File: src/rtl/mem_arbiter_pkg.sv
// Shared definitions for the fetch/data memory arbiter.
// Holds the FSM state encoding and default bus widths.
package mem_arbiter_pkg;

   localparam int AW_DEF      = 16;
   localparam int DW_DEF      = 17;
   localparam int TIMEOUT_DEF = 15;

   typedef enum logic [1:0] {
      IDLE = 2'd0,
      IACC = 2'd1,
      DACC = 2'd2
   } arb_state_e;

endpackage

File: src/rtl/mem_arbiter_if.sv
// Arbiter bus bundle: fetch port, data port, memory port.
// slave = arbiter view, master = core/memory view.
interface mem_arbiter_if #(
   parameter int AW = 16,
   parameter int DW = 17
);
   logic          ireq;
   logic [AW-1:0] iaddr;
   logic [DW-1:0] irdata;
   logic          iready;
   logic          istall;

   logic          dread;
   logic          dwrite;
   logic [AW-1:0] daddr;
   logic [15:0]   dwdata;
   logic [15:0]   drdata;
   logic          dready;
   logic          dstall;

   logic [AW-1:0] maddr;
   logic [DW-1:0] mwdata;
   logic          mreq;
   logic          mwe;
   logic          mack;
   logic [DW-1:0] mrdata;
   logic          merror;

   modport slave (
      input  ireq, iaddr,
      input  dread, dwrite, daddr, dwdata,
      input  mack, mrdata,
      output irdata, iready, istall,
      output drdata, dready, dstall,
      output maddr, mwdata, mreq, mwe,
      output merror
   );

   modport master (
      output ireq, iaddr,
      output dread, dwrite, daddr, dwdata,
      output mack, mrdata,
      input  irdata, iready, istall,
      input  drdata, dready, dstall,
      input  maddr, mwdata, mreq, mwe,
      input  merror
   );
endinterface

File: src/rtl/mem_arbiter_timeout.sv
// arb_timeout: 8-bit access watchdog (clear, count, expire).
// Ports: clock, reset, clear_i, en_i, expired_o.
module arb_timeout #(
   parameter int LIMIT = 15
) (
   input  logic clock,
   input  logic reset,
   input  logic clear_i,
   input  logic en_i,
   output logic expired_o
);
   localparam logic [7:0] LIM = 8'(LIMIT);

   logic [7:0] cnt_q, cnt_d;

   assign expired_o = (cnt_q == LIM);

   // Saturate at the limit so an idle arbiter never wraps.
   always_comb begin
      cnt_d = cnt_q;
      if (clear_i)
         cnt_d = 8'd0;
      else if (en_i && !expired_o)
         cnt_d = cnt_q + 8'd1;
   end

   always_ff @(posedge clock or posedge reset) begin
      if (reset) cnt_q <= 8'd0;
      else       cnt_q <= cnt_d;
   end
endmodule

File: src/rtl/mem_arbiter.sv
// Fetch/data arbiter for a shared variable-latency memory.
// Ports: clock, reset, bus (fetch, data and memory sides).
module mem_arbiter
   import mem_arbiter_pkg::*;
#(
   parameter int AW      = AW_DEF,
   parameter int DW      = DW_DEF,
   parameter int TIMEOUT = TIMEOUT_DEF
) (
   input  logic          clock,
   input  logic          reset,
   mem_arbiter_if.slave  bus
);
   arb_state_e    state_q, state_d;

   logic [AW-1:0] addr_q, addr_d;
   logic [15:0]   wdata_q, wdata_d;
   logic          we_q, we_d;
   logic [DW-1:0] irdata_q, irdata_d;
   logic [15:0]   drdata_q, drdata_d;
   logic          iready_q, iready_d;
   logic          dready_q, dready_d;
   logic          merror_q, merror_d;

   logic          d_elig, i_elig;
   logic          grant_d, grant_i;
   logic          busy, done, tmo_exp;
   logic [DW-1:0] rdata;

   // A port is blind during its own ready pulse: the
   // request still high then belongs to the finished access.
   assign d_elig = (bus.dread | bus.dwrite) & ~dready_q;
   assign i_elig = bus.ireq & ~iready_q;

   assign busy  = (state_q != IDLE);
   assign done  = busy & (bus.mack | tmo_exp);
   // mack wins over an expiry in the same cycle.
   assign rdata = bus.mack ? bus.mrdata : '0;

   arb_timeout #(.LIMIT(TIMEOUT)) u_tmo (
      .clock     (clock),
      .reset     (reset),
      .clear_i   (grant_d | grant_i),
      .en_i      (busy),
      .expired_o (tmo_exp)
   );

   always_ff @(posedge clock or posedge reset) begin
      if (reset) state_q <= IDLE;
      else       state_q <= state_d;
   end

   always_comb begin
      state_d = state_q;
      grant_d = 1'b0;
      grant_i = 1'b0;
      unique case (state_q)
         IDLE: begin
            if (d_elig) begin
               state_d = DACC;
               grant_d = 1'b1;
            end else if (i_elig) begin
               state_d = IACC;
               grant_i = 1'b1;
            end
         end
         IACC, DACC: begin
            if (done) state_d = IDLE;
         end
         default: state_d = IDLE;
      endcase
   end

   // Strobes decode straight from state so reset drops them
   // asynchronously.
   always_comb begin
      bus.mreq = busy;
      bus.mwe  = (state_q == DACC) & we_q;
   end

   always_comb begin
      addr_d   = addr_q;
      wdata_d  = wdata_q;
      we_d     = we_q;
      irdata_d = irdata_q;
      drdata_d = drdata_q;
      merror_d = merror_q;
      iready_d = (state_q == IACC) & done;
      dready_d = (state_q == DACC) & done;
      if (grant_d) begin
         addr_d  = bus.daddr;
         wdata_d = bus.dwdata;
         we_d    = bus.dwrite;
      end
      if (grant_i) begin
         addr_d = bus.iaddr;
         we_d   = 1'b0;
      end
      if ((state_q == IACC) && done)
         irdata_d = rdata;
      if ((state_q == DACC) && done && !we_q)
         drdata_d = rdata[15:0];
      if (done && !bus.mack)
         merror_d = 1'b1;
   end

   always_ff @(posedge clock or posedge reset) begin
      if (reset) begin
         addr_q   <= '0;
         wdata_q  <= '0;
         we_q     <= 1'b0;
         irdata_q <= '0;
         drdata_q <= '0;
         iready_q <= 1'b0;
         dready_q <= 1'b0;
         merror_q <= 1'b0;
      end else begin
         addr_q   <= addr_d;
         wdata_q  <= wdata_d;
         we_q     <= we_d;
         irdata_q <= irdata_d;
         drdata_q <= drdata_d;
         iready_q <= iready_d;
         dready_q <= dready_d;
         merror_q <= merror_d;
      end
   end

   assign bus.maddr  = addr_q;
   assign bus.mwdata = {{(DW-16){1'b0}}, wdata_q};
   assign bus.irdata = irdata_q;
   assign bus.drdata = drdata_q;
   assign bus.iready = iready_q;
   assign bus.dready = dready_q;
   assign bus.merror = merror_q;
   assign bus.istall = bus.ireq & ~iready_q;
   assign bus.dstall = (bus.dread | bus.dwrite) & ~dready_q;
endmodule

File: src/flat_wrapper.sv
// flat-port wrapper written by rule: the top's interface ports become plain ports
module mem_arbiter_flat import mem_arbiter_pkg::*;
#(
   parameter int AW      = AW_DEF,
   parameter int DW      = DW_DEF,
   parameter int TIMEOUT = TIMEOUT_DEF
)
  (clock, reset, bus_ireq, bus_iaddr, bus_dread, bus_dwrite, bus_daddr, bus_dwdata, bus_mack, bus_mrdata, bus_irdata, bus_iready, bus_istall, bus_drdata, bus_dready, bus_dstall, bus_maddr, bus_mwdata, bus_mreq, bus_mwe, bus_merror);
  mem_arbiter_if #(.AW(AW), .DW(DW)) bus_i ();
  input  logic clock;
  input  logic reset;
  input wire logic [$bits(bus_i.ireq)-1:0] bus_ireq;
  input wire logic [$bits(bus_i.iaddr)-1:0] bus_iaddr;
  input wire logic [$bits(bus_i.dread)-1:0] bus_dread;
  input wire logic [$bits(bus_i.dwrite)-1:0] bus_dwrite;
  input wire logic [$bits(bus_i.daddr)-1:0] bus_daddr;
  input wire logic [$bits(bus_i.dwdata)-1:0] bus_dwdata;
  input wire logic [$bits(bus_i.mack)-1:0] bus_mack;
  input wire logic [$bits(bus_i.mrdata)-1:0] bus_mrdata;
  output wire logic [$bits(bus_i.irdata)-1:0] bus_irdata;
  output wire logic [$bits(bus_i.iready)-1:0] bus_iready;
  output wire logic [$bits(bus_i.istall)-1:0] bus_istall;
  output wire logic [$bits(bus_i.drdata)-1:0] bus_drdata;
  output wire logic [$bits(bus_i.dready)-1:0] bus_dready;
  output wire logic [$bits(bus_i.dstall)-1:0] bus_dstall;
  output wire logic [$bits(bus_i.maddr)-1:0] bus_maddr;
  output wire logic [$bits(bus_i.mwdata)-1:0] bus_mwdata;
  output wire logic [$bits(bus_i.mreq)-1:0] bus_mreq;
  output wire logic [$bits(bus_i.mwe)-1:0] bus_mwe;
  output wire logic [$bits(bus_i.merror)-1:0] bus_merror;
  assign bus_i.ireq = bus_ireq;
  assign bus_i.iaddr = bus_iaddr;
  assign bus_i.dread = bus_dread;
  assign bus_i.dwrite = bus_dwrite;
  assign bus_i.daddr = bus_daddr;
  assign bus_i.dwdata = bus_dwdata;
  assign bus_i.mack = bus_mack;
  assign bus_i.mrdata = bus_mrdata;
  assign bus_irdata = bus_i.irdata;
  assign bus_iready = bus_i.iready;
  assign bus_istall = bus_i.istall;
  assign bus_drdata = bus_i.drdata;
  assign bus_dready = bus_i.dready;
  assign bus_dstall = bus_i.dstall;
  assign bus_maddr = bus_i.maddr;
  assign bus_mwdata = bus_i.mwdata;
  assign bus_mreq = bus_i.mreq;
  assign bus_mwe = bus_i.mwe;
  assign bus_merror = bus_i.merror;
  mem_arbiter #(.AW(AW), .DW(DW), .TIMEOUT(TIMEOUT)) u_core (.clock(clock), .reset(reset), .bus(bus_i));
endmodule
File: config.mk
export PLATFORM = ihp-sg13g2
export DESIGN_NAME = mem_arbiter_flat
export DESIGN_NICKNAME = d
export VERILOG_FILES = /design/src/rtl/mem_arbiter_pkg.sv /design/src/rtl/mem_arbiter_if.sv /design/src/rtl/mem_arbiter_timeout.sv /design/src/rtl/mem_arbiter.sv /design/src/flat_wrapper.sv
export SDC_FILE = /design/constraint.sdc
export NUM_CORES = 1
export LEC_CHECK = 0
export ABC_AREA = 1
export BUFFER_PORTS_ARGS = -buffer_cell sg13g2_buf_2
export CORE_MARGIN = 20
export CORE_UTILIZATION = 54
export DETAILED_ROUTE_END_ITERATION = 10
export GPL_ROUTABILITY_DRIVEN = 1
export PLACE_DENSITY = 0.9
export SLEW_MARGIN = 5
export SYNTH_ARGS = -nofsm -noshare
export SYNTH_HDL_FRONTEND = slang
export SYNTH_HIERARCHICAL = 1
export SYNTH_SLANG_ARGS = --single-unit
export TNS_END_PERCENT = 10
File: constraint.sdc
create_clock -name clock -period 4.04 [get_ports clock]
set_clock_uncertainty 0.2 [all_clocks]
set_input_delay 0.404 -clock clock [delete_from_list [all_inputs] [get_ports clock]]
set_output_delay 0.404 -clock clock [all_outputs]
set_load 0.03 [all_outputs]
# [Yosys cells after proc, flatten, opt, wreduce, memory -nomap -nowiden]
# Cells that the tools add are included.
[totals] rom_bits=0 ff_bits=79 input_bits=71 latch_bits=0 output_inout_bits=73 mem_count=0 elab_cells=57 ram_bits=0
[op_classes] n_mul=0 n_div=0 mux=16 reduce_logical=14 eq_ne=5 n_bitwise=11 n_lt_le_gt_ge=0 shift=0 addsub=1
[ops] op="16-bit 2-to-1 mux" n=2
[ops] op="17-bit 2-to-1 mux" n=1
[ops] op="8-bit 2-to-1 mux" n=2
[ops] op="8-bit by 1-bit adder with 8-bit output, second input constant" n=1
[ops] op="8-bit by 4-bit == test with 1-bit output, second input constant" n=1
[ops] op="1-bit 2-to-1 mux" n=7
[ops] op="1-bit bitwise AND" n=6
[ops] op="2-bit 2-to-1 mux" n=3
[ops] op="2-bit nonzero test" n=3
[ops] op="1-bit logical AND" n=5
[ops] op="2-bit case mux with 2 select lines" n=1
[ops] op="1-bit zero test" n=3
[ops] op="3-bit != test, second input constant" n=1
[ops] op="1-bit bitwise OR" n=3
[ops] op="2-bit by 1-bit == test with 1-bit output, second input constant" n=1
[ops] op="2-bit == test, second input constant" n=1
[ops] op="2-bit zero test" n=1
[ops] op="2-bit by 1-bit != test with 1-bit output, second input constant" n=1
[ops] op="1-bit NOT" n=2
[ops] op="2-bit AND reduction" n=1
[ops] op="2-bit OR reduction" n=1

# [Depth between registers and ports, before layout]
# Gate-level depths: netlist of the first run.
[logic_depth] word_depth=7 mapped_depth=11 mapped_depth_nobuf=10

# [By module]
# Netlist of the first run, hierarchy kept.
[modules_own_cells] mod="mem_arbiter" cells_per_inst=303 area_each_um2=5660.9 n_inst=1 seq_area_each_um2=3478.2
[modules_own_cells] mod="arb_timeout" cells_per_inst=52 area_each_um2=756.6 n_inst=1 seq_area_each_um2=391.9

# [Worst setup path before layout of the first run]
# Ideal clock, no wire load.
[synth_timing] kind="input -> register" start="input bus_ireq" end="register u_core.u_tmo.cnt_q[3]" stages=8 t_required_ps=3722 setup_ps=118 arrival_ps=1196 setup_slack_ps=2526 path_buffers=2 path_cell_list="nand2b_1 -> inv_1 -> o21ai_1 -> buf_2 -> buf_2 -> inv_1 -> inv_1 -> and3_1"
[synth_between] elab_chain_cells=6 elab_cells_between_ends=7 classes_between="mux (4); bitwise (2); reduce/logical (1)"
[synth_lines] element="start: declaration" line_no="flat_wrapper.sv:12" source="input wire logic [$bits(bus_i.ireq)-1:0] bus_ireq;"
[synth_lines] element="1-bit bitwise AND *"
[synth_lines] element="via bus_istall" line_no="flat_wrapper.sv:22" source="output wire logic [$bits(bus_i.istall)-1:0] bus_istall;"
[synth_lines] element="1-bit 2-to-1 mux *" line_no="mem_arbiter.sv:62" source="end else if (i_elig) begin"
[synth_lines] element="1-bit 2-to-1 mux *" line_no="mem_arbiter.sv:59" source="if (d_elig) begin"
[synth_lines] element="1-bit 2-to-1 mux *" line_no="mem_arbiter.sv:57" source="unique case (state_q)"
[synth_lines] element="1-bit bitwise OR *" line_no="mem_arbiter.sv:43" source=".clear_i (grant_d | grant_i),"
[synth_lines] element="8-bit 2-to-1 mux / 2-bit nonzero test (equally long branches)"
[synth_lines] element="end signal: assignment" line_no="mem_arbiter_timeout.sv:29" source="else cnt_q <= cnt_d;"
[synth_lines] element="end: declaration" line_no="mem_arbiter_timeout.sv:14" source="logic [7:0] cnt_q, cnt_d;"
# The timed path passes the listed nets; every way through them passes the cells marked *.
# A chain may end at the register's enable or synchronous reset.

# [Worst setup path after layout of the first run]
[layout_timing] start="register u_core.u_tmo.cnt_q[0]" end="register u_core.drdata_q[4] (netlist: u_core/bus.drdata[4])"
[layout_between] elab_chain_cells=5
[layout_lines] element="8-bit by 4-bit == test with 1-bit output" line_no="mem_arbiter_timeout.sv:16" source="assign expired_o = (cnt_q == LIM);"
[layout_lines] element="via u_core.tmo_exp" line_no="mem_arbiter.sv:27" source="logic busy, done, tmo_exp;"
[layout_lines] element="1-bit bitwise OR" line_no="mem_arbiter.sv:36" source="assign done = busy & (bus.mack | tmo_exp);"
[layout_lines] element="1-bit bitwise AND" line_no="mem_arbiter.sv:36"
[layout_lines] element="1-bit logical AND (2 in a row)" line_no="mem_arbiter.sv:101" source="if ((state_q == DACC) && done && !we_q)"
[layout_lines] element="end signal: assignment" line_no="mem_arbiter.sv:122" source="drdata_q <= drdata_d;"
[layout_lines] element="end: declaration" line_no="mem_arbiter.sv:20" source="logic [15:0] drdata_q, drdata_d;"
# The timed path passes the listed nets, and every way through them passes these cells.

==> impl_metrics.json, run 1 <==
{
  "yosys_warnings": 5,
  "mostFrequentLayoutCell": "buf_2",
  "p_leak_nw": 271.7,
  "wl_metal2_um": 8050,
  "p_total_mw": 3.223,
  "p_per_area_nw_per_um2": 396.1,
  "start_kind": "flip-flop",
  "cts_hold_buffers": 0,
  "cts_resized": 0,
  "fillCellCount": 502,
  "pre_cts_ws_ps": 2292,
  "cts_buffers": 17,
  "max_cap_viol_count": 0,
  "stdcell_count": 530,
  "synth_fp_nets": 426,
  "required_ps": 4040,
  "fin_util_pct": 70.88,
  "synthCells": 355,
  "hold_end": "u_core/bus.irdata[16]",
  "num_io_pins": 144,
  "setup_ws_ps": 2195,
  "synth-xor-area-share_pct": 0.2262,
  "peakVddDrop_v": 0.004551,
  "synth_compound_area_share_pct": 9.160,
  "stdcell_area_sq_um": 8138,
  "hp-start": "bus_mrdata[16]",
  "synth_area_sq_um": 6418,
  "detail-route-antenna-nets": 0,
  "setup_viol": 0,
  "gp_congestion": 0.5925,
  "io_buffers": 142,
  "setup_tns_ps": 0,
  "fin_nets": 602,
  "worst_pin_slew_ps": 337.1,
  "die_h_um": 149.0,
  "critPathArrivalTime_ps": 1850,
  "cts.path.max_buffers": 2,
  "r2r_cells": 11,
  "wl_metal4_um": 330,
  "drc": 0,
  "worstPathMaxFanout": 8,
  "regArea_sq_um": 3870,
  "hold_ws_ps": 51.77,
  "critPathKind": "flip-flop to flip-flop",
  "place_hpwl_um": 11570,
  "rr_startpoint": "u_core/u_tmo/cnt_q[0]",
  "drv_fanout": 1,
  "finalHoldViolations": 0,
  "drt_wl_total_um": 14020,
  "synth_comb_area_leader": "simple AND/OR/NAND/NOR gates",
  "relSlewSlack_pct": 86.55,
  "dieArea_sq_um": 22210,
  "ys_seq_elements": 79,
  "place_inst": 512,
  "grt_overflow": 0,
  "die_x_um": 149.0,
  "cts_setup_buffers": 0,
  "htreeDepth": 4,
  "path_clk_slew_ps": 30,
  "top_layer": "Metal4",
  "status": "complete, but fails checks",
  "grt_antenna_before_repair": 0,
  "syn_avg_cell_area_sq_um": 18.08,
  "violations": "max-fanout violations",
  "grt_max_degree": 17,
  "final_cell_mix": "buf_2 (142), dfrbpq_1 (79), nand2_1 (72)",
  "wl_metal3_um": 5640,
  "viasPerCell": 5.570,
  "num_vias": 2952,
  "cts-root-buf": "buf_4",
  "wl_per_cell_um": 26.45,
  "hold_path.class": "input pin to flip-flop",
  "clock.fmax_mhz": 542.1,
  "period_share_pct": 45.66,
  "grt_pass1_vias": 3088,
  "insertedDiodeCount": 0,
  "ff2ff_setup_slack_ps": 2200,
  "initial_core_util_pct": 55.89,
  "synth-seq-area-share_pct": 60.31,
  "endpoint_kind": "flip-flop",
  "yosys.cell_types.count": 27,
  "placed_cell_area_sq_um": 7740,
  "core-area_sq_um": 11480,
  "first_iter_violations": 164,
  "whs_path_depth": 3,
  "grt_setup_unrepaired": "false",
  "cts_tree": "built",
  "startpoint": "u_core/u_tmo/cnt_q[0]",
  "clock_latency_ps": 330,
  "grtUsageTotal_pct": 8.749,
  "drt-pass1-iter-count": 4,
  "rr_endpoint": "u_core/bus.drdata[4]",
  "post-route-min-period_ps": 1845,
  "area_delta_synth_final_pct": 26.80,
  "num_rows": 28,
  "drive_gt1_share_pct": 36.04,
  "grt_pass1_wl_um": 20980,
  "multi_input_area_sq_um": 2152,
  "cts.sinks": 79,
  "finalMaxSlewViolations": 0,
  "synthMuxAreaShare_pct": 4.524,
  "synth-simple-area-share_pct": 19.62,
  "tap_cells": 0
}
==> layout make-up <==
type	instances	area share (%)
tie	1	0.08919
multi-input combinational	223	26.44
timing repair buffer	171	18.42
inverter	38	2.609
clock inverter	1	0.06689
clock buffer	17	4.816
sequential	79	47.56
==> where the power goes <==
part	internal (mW)	switching, mW
Sequential	1.53	0.119
Clock	0.299	0.191
Combinational	0.396	0.687
Total	2.23	0.997
==> critical path: stages (launching register included) <==
cell and delay [ps]:
dfrbpq_1 230, nand2_2 100, nor2_1 130, nand2_1 120, inv_1 60, nor2_1 70
nor3_2 100, nand2_2 110, buf_1 140, buf_1 160, buf_1 170, o21ai_1 120
==> synth_stat cells <==
library cell | instances | area (sq um)
o21ai_1 | 38 | 344.7
a21oi_1 | 11 | 99.79
nand2_2 | 13 | 141.5
nand2b_1 | 17 | 154.2
nor3_2 | 4 | 65.32
and3_1 | 1 | 12.70
nor2b_2 | 2 | 25.40
nor2_1 | 10 | 72.58
tielo | 1 | 7.258
inv_4 | 1 | 10.89
buf_1 | 3 | 21.77
buf_8 | 3 | 70.76
nor2_2 | 2 | 21.77
nor3_1 | 2 | 18.14
nand3_1 | 5 | 45.36
nand2_1 | 72 | 522.5
nand4_1 | 1 | 10.89
dfrbpq_1 | 79 | 3870
buf_4 | 2 | 29.03
nand2b_2 | 1 | 14.52
inv_1 | 37 | 201.4
mux2_1 | 16 | 290.3
nor2b_1 | 17 | 154.2
buf_2 | 6 | 54.43
xor2_1 | 1 | 14.52
a21o_1 | 1 | 12.70
a21oi_2 | 9 | 130.6
==> registers in the layout (all words and copies together) (netlist names) <==
name and cells:
u_core/we_q 1, u_core/bus.dready 1, u_core/bus.drdata 16, u_core/bus.irdata 17
u_core/bus.maddr 16, u_core/bus.merror 1, u_core/wdata_q 16, u_core/state_q 2
u_core/bus.iready 1, u_core/u_tmo/cnt_q 8
==> kinds of logic after synthesis <==
kind of cell    after synthesis
other cells                   1
simple gates                147
buf+inv                      52
compound gates               59
flops                        79
mux                          16
xor+xnor                      1
==> worst max path at each step <==
| stage | endpoint | slack [ps] |
|---|---|---|
| floorplan | u_core/bus.drdata[0] | 1990 |
| global placement | u_core/bus.maddr[2] | 2350 |
| detailed placement | u_core/bus.drdata[4] | 2290 |
| CTS | u_core/bus.drdata[4] | 2230 |
| global route | u_core/bus.drdata[2] | 2100 |
| finish | u_core/bus.drdata[4] | 2200 |
==> per-layer routing <==
| metal | vias to the layer above | track usage (%) |
|---|---|---|
| Metal4 | 0 | 0 |
| Metal2 | 1350 | 23.94 |
| Metal3 | 58 | 12.49 |
| Metal1 | 1544 | - |
| Metal5 | - | 0 |
Note: power is estimated with default switching activity, not from simulation.
==> run 2: changes to the inputs <==
--- a/config.mk
+++ b/config.mk
@@ -8,10 +8,10 @@
 export ABC_AREA = 1
 export BUFFER_PORTS_ARGS = -buffer_cell sg13g2_buf_2
 export CORE_MARGIN = 20
-export CORE_UTILIZATION = 54
+export CORE_UTILIZATION = 45
 export DETAILED_ROUTE_END_ITERATION = 10
 export GPL_ROUTABILITY_DRIVEN = 1
-export PLACE_DENSITY = 0.9
+export PLACE_DENSITY = 0.8
 export SLEW_MARGIN = 5
 export SYNTH_ARGS = -nofsm -noshare
 export SYNTH_HDL_FRONTEND = slang
==> constraint.sdc (replaced) <==
create_clock -name clock -period 1.55 [get_ports clock]
set_clock_uncertainty 0.2 [all_clocks]
set_input_delay 0.155 -clock clock [delete_from_list [all_inputs] [get_ports clock]]
set_output_delay 0.155 -clock clock [all_outputs]
set_load 0.03 [all_outputs]
==> impl_metrics.json, run 2 (same netlist as run 1, synthesis figures left out) <==
{
  "hold_ws_ps": 81.21,
  "worstPathMaxFanout": 8,
  "max_cap_viol_count": 0,
  "htreeDepth": 4,
  "cts_tree": "built",
  "pre_cts_ws_ps": 107.4,
  "drv_fanout": 1,
  "worst_pin_slew_ps": 231.1,
  "grt_max_degree": 17,
  "grt_overflow": 0,
  "period_share_pct": 97.85,
  "drt-pass1-iter-count": 4,
  "dieArea_sq_um": 25410,
  "relSlewSlack_pct": 90.78,
  "drc": 0,
  "num_vias": 3319,
  "drive_gt1_share_pct": 33.66,
  "cts.path.max_buffers": 2,
  "ff2ff_setup_slack_ps": 40,
  "wl_per_cell_um": 26.62,
  "setup_viol": 0,
  "stdcell_count": 612,
  "initial_core_util_pct": 47.54,
  "violations": "max-fanout violations",
  "cts-root-buf": "buf_4",
  "grt_pass1_vias": 3407,
  "critPathKind": "input pin to flip-flop",
  "setup_ws_ps": 33.37,
  "first_iter_violations": 202,
  "area_delta_synth_final_pct": 47.13,
  "clock_latency_ps": 320,
  "num_rows": 30,
  "cts_buffers": 17,
  "num_io_pins": 144,
  "clock.fmax_mhz": 659.4,
  "required_ps": 1550,
  "finalHoldViolations": 0,
  "fin_nets": 684,
  "tap_cells": 0,
  "post-route-min-period_ps": 1517,
  "die_h_um": 159.4,
  "endpoint_kind": "flip-flop",
  "path_clk_slew_ps": 30,
  "crit_path_max_incr_delay_ps": 390,
  "place_hpwl_um": 11740,
  "die_x_um": 159.4,
  "p_total_mw": 8.636,
  "drt_wl_total_um": 16290,
  "fin_util_pct": 69.95,
  "p_leak_nw": 340.8,
  "path_cells": "dlygate4sd3_1 -> buf_2 -> nor2_1 -> nor2b_2 -> nor3_2 -> buf_8 -> a21oi_1 -> dlygate4sd3_1 -> nand2_1",
  "critPathArrivalTime_ps": 1520,
  "status": "complete, but fails checks",
  "critical_path.most_common_cell": "dlygate4sd3_1",
  "grtUsageTotal_pct": 8.518,
  "final_cell_mix": "buf_2 (152), dfrbpq_1 (77), dlygate4sd3_1 (73)",
  "place_inst": 518,
  "detail-route-antenna-nets": 0,
  "cts.sinks": 79,
  "start_kind": "input pin",
  "grt_setup_unrepaired": "false",
  "mostFrequentLayoutCell": "buf_2",
  "stdcell_area_sq_um": 9442,
  "peakVddDrop_v": 0.02108,
  "grt_pass1_wl_um": 24140,
  "finalMaxSlewViolations": 0,
  "viasPerCell": 5.423,
  "gp_congestion": 0.5793,
  "hold_path.class": "flip-flop to flip-flop",
  "p_per_area_nw_per_um2": 914.6,
  "critPathSlowestCell": "dlygate4sd3_1",
  "placed_cell_area_sq_um": 7824,
  "grt_antenna_before_repair": 0,
  "core-area_sq_um": 13500,
  "io_buffers": 142,
  "setup_tns_ps": 0,
  "largest_register_ffs": 17,
  "insertedDiodeCount": 0
}
run 2: cell types whose count changed in the layout (fill, tap and decap cells not counted):
cell           previous run  this run
dlygate4sd3_1             0        73
buf_2                   142       152
buf_1                    29        26
dfrbpq_1                 79        77
dfrbpq_2                  0         2
buf_4                     1         2
buf_8                    16        17
inv_1                    38        37
inv_2                     0         1
run 2: area by class of cell:
type | instances | area [sq um]
Clock buffer | 17 | 391.9
Inverter | 38 | 214.1
Sequential cell | 79 | 3874
Multi-Input combinational cell | 223 | 2152
Timing Repair Buffer | 253 | 2798
Tie cell | 1 | 7.258
Fill cell | 597 | 4057
Clock inverter | 1 | 5.443
run 2: worst paths after layout:
path,from,to,depth (start not counted)
setup / recovery,bus_dread,u_core/bus.maddr[15],9
min in group asynchronous,reset,u_core/wdata_q[11],3
setup reg to reg,u_core/state_q[1],u_core/bus.maddr[15],7
hold reg to reg,u_core/bus.merror,u_core/bus.merror,1
max in group asynchronous,reset,u_core/wdata_q[5],5
hold / removal,u_core/bus.merror,u_core/bus.merror,1
run 2: repair_timing:
item	CTS	global route
hold buffers	73	0
setup buffers	0	3
hold endpoints to repair	72	0
resized for setup	0	4
endpoints found under the setup margin	0	4
run 2: report_power, final:
part	switching, mW	internal, mW	total [mW]
combinational	1.86	1.20	3.06
sequential	0.319	4.00	4.31
clock	0.487	0.778	1.26
total	2.67	5.97	8.64
run 2: metal layers:
layer	wire length [um]	vias up	GRT usage (%)
Metal5	0	-	0
Metal3	6022	79	11.22
Metal1	-	1704	-
Metal4	454	0	0.1958
Metal2	9817	1536	24.29
run 2: critical path: cells and delay by family:
kind,cells,cell delay [ps]
compound gates,1,60
buf+inv,4,970
simple gates,4,340
